<file path="src/rtl/hs_4ph_to_stream_if.sv">
`default_nettype none
// ============================================================================
// Module   : hs_4ph_to_stream_if
// Brief    : 4-phase req/ack input side and valid/ready stream output side
// Revision : 1.0
// ============================================================================
interface hs_4ph_to_stream_if #(
    parameter int DW    = 8,
    parameter int DEPTH = 2
);
    localparam int CW = $clog2(DEPTH + 1);

    logic          req_i;
    logic [DW-1:0] data_i;
    logic          ack_o;
    logic          out_valid_o;
    logic          out_ready_i;
    logic [DW-1:0] out_data_o;
    logic [CW-1:0] count_o;

    modport master (
        output req_i, data_i, out_ready_i,
        input  ack_o, out_valid_o, out_data_o, count_o
    );

    modport slave (
        input  req_i, data_i, out_ready_i,
        output ack_o, out_valid_o, out_data_o, count_o
    );
endinterface
`default_nettype wire

</file>
<file path="src/rtl/hs_4ph_to_stream.sv">
`default_nettype none
// ============================================================================
// Module   : hs_4ph_to_stream
// Brief    : 4-phase bundled-data producer to clocked valid/ready stream via FIFO
// Revision : 1.0
// ============================================================================
module hs_4ph_to_stream #(
    parameter int DW          = 8,
    parameter int DEPTH       = 2,
    parameter int SYNC_STAGES = 2
) (
    input  wire logic          clk,
    input  wire logic          rst,
    hs_4ph_to_stream_if.slave  bus
);
    localparam int c_CW = $clog2(DEPTH + 1);
    localparam int c_PW = (DEPTH > 1) ? $clog2(DEPTH) : 1;

    typedef enum logic [0:0] {
        ST_IDLE = 1'b0,
        ST_ACK  = 1'b1
    } state_t;

    state_t            r_state;
    state_t            w_state_nxt;
    logic              w_req_s;
    logic              w_wr;
    logic              w_rd;
    logic              w_not_full;
    logic [c_PW-1:0]   r_wr_ptr;
    logic [c_PW-1:0]   r_rd_ptr;
    logic [c_CW-1:0]   r_count;
    logic [DW-1:0]     r_mem [DEPTH];

    function automatic logic [c_PW-1:0] f_inc(input logic [c_PW-1:0] p);
        return (p == c_PW'(DEPTH - 1)) ? '0 : p + c_PW'(1);
    endfunction

    // SYNC_STAGES=0 treats req_i as an already-synchronous input
    if (SYNC_STAGES > 0) begin : g_sync
        logic [SYNC_STAGES-1:0] r_sync;
        always_ff @(posedge clk) begin
            if (rst) begin
                r_sync <= '0;
            end else begin
                r_sync[0] <= bus.req_i;
                for (int i = 1; i < SYNC_STAGES; i++) begin
                    r_sync[i] <= r_sync[i-1];
                end
            end
        end
        assign w_req_s = r_sync[SYNC_STAGES-1];
    end else begin : g_nosync
        assign w_req_s = bus.req_i;
    end

    assign w_not_full = (r_count < c_CW'(DEPTH));
    assign w_rd       = (r_count != '0) && bus.out_ready_i;

    always_ff @(posedge clk) begin
        if (rst) begin
            r_state <= ST_IDLE;
        end else begin
            r_state <= w_state_nxt;
        end
    end

    // Capture happens on the IDLE->ACK edge; a full FIFO holds off ack
    always_comb begin
        w_state_nxt = r_state;
        w_wr        = 1'b0;
        case (r_state)
            ST_IDLE: begin
                if (w_req_s && w_not_full) begin
                    w_wr        = 1'b1;
                    w_state_nxt = ST_ACK;
                end
            end
            ST_ACK: begin
                if (!w_req_s) begin
                    w_state_nxt = ST_IDLE;
                end
            end
            default: w_state_nxt = ST_IDLE;
        endcase
    end

    always_ff @(posedge clk) begin
        if (rst) begin
            r_wr_ptr <= '0;
            r_rd_ptr <= '0;
            r_count  <= '0;
        end else begin
            if (w_wr) begin
                r_wr_ptr <= f_inc(r_wr_ptr);
            end
            if (w_rd) begin
                r_rd_ptr <= f_inc(r_rd_ptr);
            end
            case ({w_wr, w_rd})
                2'b10:   r_count <= r_count + c_CW'(1);
                2'b01:   r_count <= r_count - c_CW'(1);
                default: r_count <= r_count;
            endcase
        end
    end

    always_ff @(posedge clk) begin
        if (w_wr) begin
            r_mem[r_wr_ptr] <= bus.data_i;
        end
    end

    assign bus.ack_o       = (r_state == ST_ACK);
    assign bus.out_valid_o = (r_count != '0);
    assign bus.out_data_o  = r_mem[r_rd_ptr];
    assign bus.count_o     = r_count;
endmodule
`default_nettype wire

</file>
<file path="src/flat_wrapper.sv">
// flat-port wrapper written by rule: the top's interface ports become plain ports
module hs_4ph_to_stream_flat 
#(
    parameter int DW          = 8,
    parameter int DEPTH       = 2,
    parameter int SYNC_STAGES = 2
)
  (clk, rst, bus_req_i, bus_data_i, bus_out_ready_i, bus_ack_o, bus_out_valid_o, bus_out_data_o, bus_count_o);
  hs_4ph_to_stream_if #(.DW(DW), .DEPTH(DEPTH)) bus_i ();
  input  wire logic clk;
  input  wire logic rst;
  input wire logic [$bits(bus_i.req_i)-1:0] bus_req_i;
  input wire logic [$bits(bus_i.data_i)-1:0] bus_data_i;
  input wire logic [$bits(bus_i.out_ready_i)-1:0] bus_out_ready_i;
  output wire logic [$bits(bus_i.ack_o)-1:0] bus_ack_o;
  output wire logic [$bits(bus_i.out_valid_o)-1:0] bus_out_valid_o;
  output wire logic [$bits(bus_i.out_data_o)-1:0] bus_out_data_o;
  output wire logic [$bits(bus_i.count_o)-1:0] bus_count_o;
  assign bus_i.req_i = bus_req_i;
  assign bus_i.data_i = bus_data_i;
  assign bus_i.out_ready_i = bus_out_ready_i;
  assign bus_ack_o = bus_i.ack_o;
  assign bus_out_valid_o = bus_i.out_valid_o;
  assign bus_out_data_o = bus_i.out_data_o;
  assign bus_count_o = bus_i.count_o;
  hs_4ph_to_stream #(.DW(DW), .DEPTH(DEPTH), .SYNC_STAGES(SYNC_STAGES)) u_core (.clk(clk), .rst(rst), .bus(bus_i));
endmodule
</file>
<file path="config.mk">
export PLATFORM = asap7
export DESIGN_NAME = hs_4ph_to_stream_flat
export DESIGN_NICKNAME = d
export VERILOG_FILES = /design/src/rtl/hs_4ph_to_stream_if.sv /design/src/rtl/hs_4ph_to_stream.sv /design/src/flat_wrapper.sv
export SDC_FILE = /design/constraint.sdc
export NUM_CORES = 1
export LEC_CHECK = 0
export BUFFER_PORTS_ARGS = -buffer_cell BUFx2_ASAP7_75t_R
export CORE_AREA = 0.8 0.8 8.3 9.3
export CORNER = BC
export DETAILED_ROUTE_END_ITERATION = 10
export DIE_AREA = 0 0 9.1 10.1
export SYNTH_ARGS = -nofsm -noshare
export SYNTH_HDL_FRONTEND = slang
export SYNTH_SLANG_ARGS = --single-unit
</file>
<file path="constraint.sdc">
# times in ps, capacitances in fF
create_clock -name clk -period 410 [get_ports clk]
set_input_delay 61.5 -clock clk [delete_from_list [all_inputs] [get_ports clk]]
set_output_delay 61.5 -clock clk [all_outputs]
set_load 5 [all_outputs]
</file>
Word level (Yosys, flattened, before mapping):

Memory sizes are Yosys's and may differ from the RTL's. A register that Yosys moved wholly into a read port is not among the register bits.
Cells that the tools add are included.

* bits in registers: 7
* memory bits (writable): 16
* input bits: 12
* output and inout bits: 12
* memories: 1

* add/subtract/negate cells: 4
* magnitude comparators: 1
* equal/unequal tests: 2
* multiplexer cells: 11
* bitwise logic cells: 1
* reductions and logical operators: 4

Memory list
* u_core.r_mem: depth 2, width 8, rd ports 1, clocked after memory_dff 1, wr ports 1, RTL line hs_4ph_to_stream.sv:33 `logic [DW-1:0] r_mem [DEPTH];`

Operator list (number)
* two-way mux 1 bit: 9
* case mux 2 bit (2 select lines): 1
* nonzero test 2 bit: 2
* adder 1 bit, second input constant: 2
* adder 2 x 1 -> 2 bit, second input constant: 1
* equality test 2 x 1 -> 1 bit, second input constant: 1
* equality test 2 bit, second input constant: 1
* logical AND 1 bit: 2
* < comparator 2 bit, second input constant: 1
* case mux 1 bit (2 select lines): 1
* subtractor 2 x 1 -> 2 bit, second input constant: 1
* NOT 1 bit: 1

Depth between registers and ports, before layout:

Gate-level depths: netlist of run 1.

* depth in word-level cells: 6
* gate-level depth with buffers: 6
* mapped depth without buffers: 4

Least setup slack after synthesis of run 1:

OpenSTA, ideal clock, no wires.

* path type: register to output
* start: register (tool-made name)
* end: output port bus_out_data_o[1]
* arrival: 112.7 ps
* setup slack: 235.8 ps
* cell stages (with the launch flop): 5
* cell sequence: DFFHQNx1 BUFx2 BUFx2 NAND2x1 OA21x2

RTL lines
* end, declared: RTL line flat_wrapper.sv:17 `output wire logic [$bits(bus_i.out_data_o)-1:0] bus_out_data_o;`

==> results.toml, run 1 <==
[run_status]
status = "completed"

[timing]
hold_viol = 0
tightest_slew_ps = 117
setup_viol = 0
period_share_pct = 57.6
tns_ps = 0
fin_crit_ps = 236
fin_skew_ps = 3.37
rsz0062_at_grt = "false"
drv_slew = 0
maxSlewHeadroom_pct = 63.5
fmax_mhz = 4240
setup_ws_ps = 174

[drt]
m2Wirelength_um = 93
drt_pass1_iterations = 2
m3RoutedLength_um = 86
drt_wl_total_um = 217
vias_per_cell = 4.48
ant_nets = 0
m4_length_um = 31
drt_iter0_drc = 27
route.vias.total = 874
wl_per_cell_um = 1.11
drc = 0

[placed_design]
dp_slack_ps = 216
portBuffers = 23
dp_hpwl_um = 165
gp_congestion = 0.504
place_inst = 191

[setup_path]
crit_buf_inv = 1
ff2ff_path_depth = 4
critPathCaptureType = "primary output"
crit_chain = "NAND2x1 -> OA21x2 -> BUFx2"
crit_path_max_incr_delay_ps = 80
crit_cells = 3
critPathMaxFanout = 16
worst_path_max_delay_cell = "DFFHQNx1"
crit_arrival_ps = 175
worstPathRequired_ps = 349
cp-start-kind = "register"
crit_type = "register to primary output"
critPathTopFamily = "flip-flops"

[grt]
grt_pass1_vias = 849
grt_max_degree = 18
grt.overflow.total = 0
grt_first_pass_wirelength_um = 360
grtUsageTotal_pct = 3.16

[clocking]
ctsRootBufferMaster = "BUFx2"
cts_setup_buffers = 0
cts_tree = "done"
clkTransAtPathRegs_ps = 30
clockBufferDepth = 2
cts_resized = 0
ctsHoldBuffers = 0
cts_inserted_buffers = 3
htree_levels = 1
cts.sinks = 24
insertion_delay_ps = 37

[final_layout]
final_common_cell = "BUFx2"
fill_cells = 293
final_cells = 195
syn2layout_area_growth_pct = 19.4
layout-drive-gt1-share_pct = 37.6
diodes = 0
final_cell_mix = "BUFx2 (26), DFFHQNx1 (24), NAND2x1 (18), OA21x2 (18), INVx1 (11)"
fin_nets = 146

[floorplanning]
die_h_um = 10.1
die_area_um2 = 91.9
ioPinCount = 24
start_util_pct = 24.1
fp-row-count = 31
core_um2 = 62.4
die_w_um = 9.10

[hold_path]
hold_depth = 2
hold_path.class = "primary input to register"

[power]
leakagePower_nw = 9.59
pwr-share-seq_pct = 53.6
switchingPower_mw = 0.0740
power_mw = 0.239
p_clk_share_pct = 16.6
switching_share_pct = 30.9
ir_drop_v = 0.00185
power_density_mw_per_mm2 = 13300
p_comb_share_pct = 29.8
p_int_mw = 0.165

[yosys]
synth_nets = 125
syn-cell-area_um2 = 15.0
postSynthCellCount = 113
ys_ff_latch = 24
seq_area_frac_synth_pct = 46.6
synth_cell_types = 21
yosys_warnings = 1
syn_avg_cell_area_um2 = 0.133

[job]
maxCapViolations = 0
cells by family (layout without fill, tap and decap cells):
kind of cell           count (synthesis)  in the layout  synth area share [%]
DFF                                   24             24                  46.6
buffers and inverters                 20             40                  10.0
AOI/OAI and AO/OA                     32             32                  21.2
and+or+nand+nor                       37             37                  22.2
power by group through the flow:
stage	Combinational, mW	Clock, mW	Sequential [mW]
floorplan	0.0609	0	0.130
global placement	0.0715	0	0.132
detailed placement	0.0717	0	0.132
CTS	0.0719	0.0409	0.128
global route	0.0749	0.0436	0.129
finish	0.0713	0.0397	0.128
metal layers:
layer,vias up,GRT usage [%],part of all wire [%]
M6,0,0,0
M5,0,0.796,3.2
M7,-,0,0
M1,404,-,-
M4,10,2.79,14
M2,420,6.99,43
M3,40,5.18,40
area by class of cell:
type                    instances  area, um^2  area share [%]
well taps                      62        1.81            10.1
flip-flops and latches         24        7.00            39.0
repair buffers                 23        1.68            9.35
clock inverters                 1      0.0729           0.407
multi-input cells              69        6.52            36.3
inverters                      13       0.642            3.58
clock buffers                   3       0.219            1.22
flip-flops by register name, summed over array words and instances, names as in the netlist, named ones only:
name	flops
u_core.r_mem	16
u_core.r_rd_ptr	1
u_core.r_wr_ptr	1
u_core.bus.ack_o	1
u_core.g_sync.r_sync	2
u_core.bus.count_o	2
cells in the mapped netlist, drive strengths merged:
cell type	instances	area share, %
DFFHQN	24	47
OR3	2	1.2
AND3	3	1.7
OR4	2	1.4
OA21	18	12
AO21	10	5.8
AND2	1	0.58
AOI21	2	1.6
BUF	7	5.7
AND4	1	0.68
INV	13	4.3
OA211	1	0.78
NAND2	19	11
AO32	1	0.78
NOR2	9	5.2
worst register-to-register path, stage delays in order (launching register included):
cell	delay, ps
DFFHQNx1	62
INVx5	9
OR4x1	70
NAND2x1	24
OA21x2	18
stage by stage:
stage / hold WS [ps] / area [um^2] / utilization, %
floorplan: 32.4 / 15.0 / -
global placement: 32.8 / 17.6 / 28.3
detailed placement: 33.6 / 17.6 / 28.3
CTS: 28.6 / 17.9 / 28.8
global route: 28.6 / 17.9 / 28.8
finish: 29.3 / 17.9 / 28.8
worst paths after layout:
check / end / from / slack, ps
max reg2reg: u_core.r_mem[1][5] / u_core.bus.count_o[1] / 220
max: bus_out_data_o[5] / register / 174
min reg2reg: u_core.g_sync.r_sync[1] / u_core.g_sync.r_sync[0] / 34
min: u_core.bus.count_o[1] / rst / 29
Note: power is estimated with default switching activity, not from simulation.
==> run 2, diff against run 1 <==
- clock period: 410 -> 220 ps (I/O delays scaled with it)
==> results.toml, run 2 (synthesis gave the netlist of run 1 again) <==
[run_status]
status = "completed"

[grt]
grt_first_pass_wirelength_um = 386
grtUsageTotal_pct = 3.35
grt.overflow.total = 0
grt_pass1_vias = 899
grt_max_degree = 18

[drt]
ant_nets = 0
drc = 0
wl_per_cell_um = 1.16
vias_per_cell = 4.60
drt_iter0_drc = 20
drt_pass1_iterations = 2
drt_wl_total_um = 229
route.vias.total = 911

[final_layout]
regMostFlops = "u_core.r_mem"
diodes = 0
fin_nets = 149
final_area_um2 = 18.2
largest_reg_flops = 16
final_util_pct = 29.1
final_cell_mix = "BUFx2 (27), DFFHQNx1 (24), NAND2x1 (18), OA21x2 (18), INVx1 (11)"
syn2layout_area_growth_pct = 21.1
layout-drive-gt1-share_pct = 39.0
final_common_cell = "BUFx2"

[clocking]
cts_resized = 0
clkTransAtPathRegs_ps = 31
cts_setup_buffers = 0
clockBufferDepth = 2
cts.sinks = 24
insertion_delay_ps = 37
cts_tree = "done"
htree_levels = 1
ctsRootBufferMaster = "BUFx2"
cts_inserted_buffers = 3

[floorplanning]
start_util_pct = 24.1
die_area_um2 = 91.9
die_h_um = 10.1
fp-row-count = 31
ioPinCount = 24
core_um2 = 62.4
die_w_um = 9.10

[timing]
setup_viol = 0
tightest_slew_ps = 101
maxSlewHeadroom_pct = 68.4
rsz0062_at_grt = "false"
drv_slew = 0
tns_ps = 0
fin_crit_ps = 208
setup_ws_ps = 12.3
period_share_pct = 94.4
fmax_mhz = 4820
fin_skew_ps = 2.71
hold_viol = 0

[setup_path]
critPathMaxFanout = 16
crit_type = "register to primary output"
crit_arrival_ps = 175
critPathCaptureType = "primary output"
cp-start-kind = "register"
worstPathRequired_ps = 187

[power]
leakagePower_nw = 9.87
power_mw = 0.447
ir_drop_v = 0.00367
power_density_mw_per_mm2 = 24600

[hold_path]
hold_path.class = "primary input to register"

[job]
maxCapViolations = 0

[placed_design]
post_dp_cell_area_um2 = 17.8
gp_congestion = 0.505
portBuffers = 23
dp_hpwl_um = 170
dp_slack_ps = 55.5
[run 2: cell count changes in the layout (fill, tap and decap cells not counted), sizes merged]
cell,delta
BUF,+3
[run 2: repair_timing]
item / CTS / global route
hold buffers: 1 / 0
endpoints found under the setup margin: 0 / 0
hold endpoints to repair: 1 / 0
[run 2: worst max-delay path, stage by stage (launching register included)]
cell and delay, ps:
DFFHQNx1 80, NAND2x1 19, OA21x2 18, BUFx2 19
[run 2: stage by stage]
step / hold slack [ps] / std cells
5_1_grt: 2.76 / 198
6_report: 4.27 / 198
4_1_cts: 3.86 / 198
3_5_place_dp: 33.6 / 193
2_1_floorplan: 27.7 / 113
3_3_place_gp: 32.9 / 193
[run 2: where the power goes]
part / internal, mW / total [mW] / switching, mW
logic: 0.0740 / 0.134 / 0.0597
clock network: 0.0214 / 0.0744 / 0.0530
registers: 0.213 / 0.239 / 0.0259
[run 2: cell type report]
class / count / area [um^2]
clock buffer: 3 / 0.219
clock inverter: 1 / 0.0729
fill: 300 / 44.2
inverter: 13 / 0.642
multi-input combinational: 69 / 6.52
sequential: 24 / 7.00
tap: 62 / 1.81
timing repair buffer: 26 / 1.92
[run 2: path summary, 6_finish.rpt]
path                            cells past startpoint                      end                    start  slack, ps
worst max-delay path                                3        bus_out_data_o[7]                 register         12
worst max register to register                      5       u_core.r_mem[1][7]    u_core.bus.count_o[1]         58
worst min register to register                      1  u_core.g_sync.r_sync[1]  u_core.g_sync.r_sync[0]         34
worst min-delay path                                2  u_core.g_sync.r_sync[0]                bus_req_i          4
[run 2: metal layers]
metal  GRT usage (%)  routed length (um)  vias up
M7                 0                   0        -
M6                 0                   0        0
M5             0.889                   6        0
M4              2.47                  27        8
M3              5.81                  95       44
M2              7.41                  99      449
M1                 -                   -      410
==> run 3, diff against run 2 <==
- CELL_PAD_IN_SITES_DETAIL_PLACEMENT: default -> 0
- CELL_PAD_IN_SITES_GLOBAL_PLACEMENT: default -> 1
- PLACE_DENSITY_LB_ADDON: default -> 0.1
==> results.toml, run 3 (synthesis gave the netlist of run 1 again) <==
[final_layout]
final_cells = 197
regArea_um2 = 7.00
diodes = 0
fin_nets = 149
layout-drive-gt1-share_pct = 38.5
regMostFlops = "u_core.r_mem"
final_common_cell = "BUFx2"
fill_cells = 293
multi_input_area_um2 = 6.52
final_cell_mix = "BUFx2 (27), DFFHQNx1 (24), NAND2x1 (18), OA21x2 (18), INVx1 (11)"
syn2layout_area_growth_pct = 20.6
largest_reg_flops = 16
final_util_pct = 29.0

[drt]
drt_pass1_iterations = 2
ant_nets = 0
drc = 0
drt_iter0_drc = 6
vias_per_cell = 4.94
route.vias.total = 974
wl_per_cell_um = 1.26
drt_wl_total_um = 249

[timing]
fmax_mhz = 4780
fin_skew_ps = 2.91
period_share_pct = 95.0
fin_crit_ps = 209
tns_ps = 0
tightest_slew_ps = 105
whs_ps = 5.63
hold_viol = 0
drv_slew = 0
maxSlewHeadroom_pct = 67.2
rsz0062_at_grt = "false"
setup_viol = 0

[floorplanning]
die_h_um = 10.1
start_util_pct = 24.1
ioPinCount = 24
die_area_um2 = 91.9
fp-row-count = 31
core_um2 = 62.4
die_w_um = 9.10

[grt]
grt_max_degree = 18
grt_first_pass_wirelength_um = 411
grtUsageTotal_pct = 3.66
grt.overflow.total = 0
grt_pass1_vias = 959

[placed_design]
gp_congestion = 0.487
dp_hpwl_um = 182
place_inst = 193
portBuffers = 23

[clocking]
cts_inserted_buffers = 3
cts_setup_buffers = 0
htree_levels = 1
clockBufferDepth = 2
clkTransAtPathRegs_ps = 29
cts_tree = "done"
ctsHoldBuffers = 0
ctsRootBufferMaster = "BUFx2"
cts_resized = 0
cts.sinks = 24
insertion_delay_ps = 36

[hold_path]
hp-start = "bus_req_i"
min_to = "u_core.g_sync.r_sync[0]"
hold_path.class = "primary input to register"
hold_depth = 2

[power]
power_mw = 0.440
leakagePower_nw = 9.82
ir_drop_v = 0.00279
power_density_mw_per_mm2 = 24300

[setup_path]
cp-start-kind = "register"
critPathMaxFanout = 16
ff2ff_path_depth = 5
r2r_end = "u_core.r_mem[1][2]"
critPathCaptureType = "primary output"
r2r_slack_ps = 56
reg2reg_from = "u_core.bus.count_o[1]"
crit_type = "register to primary output"
worstPathRequired_ps = 187
crit_arrival_ps = 176

[run_status]
status = "completed"

[job]
maxCapViolations = 0
-- run 3: cell count changes in the layout (fill, tap and decap cells not counted) --
cell | previous run | this run
INVx3 | 1 | 0
-- run 3: how the worst max path moves through the flow --
stage                    endpoint  slack [ps]                   from
5_1_grt         bus_out_data_o[3]           1               register
3_5_place_dp    bus_out_data_o[5]          53               register
4_1_cts         bus_out_data_o[5]           8               register
3_3_place_gp    bus_out_data_o[3]          55               register
6_report        bus_out_data_o[5]          11               register
2_1_floorplan  u_core.r_mem[1][6]          56  u_core.bus.count_o[1]
-- run 3: through the flow --
stage | setup WS [ps] | cell area, um^2
floorplan | 55.8 | 15.0
CTS | 8.27 | 18.0
finish | 11.0 | 18.1
global placement | 54.6 | 17.8
detailed placement | 52.7 | 17.8
global route | 0.956 | 18.1
-- run 3: power by group --
group | internal (mW) | switching, mW
registers | 0.213 | 0.0257
logic | 0.0741 | 0.0606
clock network | 0.0188 | 0.0481
-- run 3: critical path, stage by stage (launching register included) --
cell and delay (ps):
DFFHQNx1 81, NAND2x1 20, OA21x2 18, BUFx2 19
-- run 3: cell type report --
cell class | instances | share of cell area, %
flip-flops and latches | 24 | 38.6
inverters | 13 | 3.54
clock buffers | 3 | 1.21
well taps | 62 | 9.98
repair buffers | 26 | 10.6
multi-input cells | 69 | 36.0
-- run 3: layer usage --
| layer | vias up | global-route usage, % | share of wire (%) | routed length, um |
|---|---|---|---|---|
| M7 | - | 0 | 0 | 0 |
| M6 | 0 | 0 | 0 | 0 |
| M5 | 0 | 1.73 | 4.0 | 10 |
| M4 | 16 | 1.26 | 5.2 | 13 |
| M3 | 35 | 6.92 | 45 | 113 |
| M2 | 514 | 8.04 | 45 | 112 |
| M1 | 409 | - | - | - |
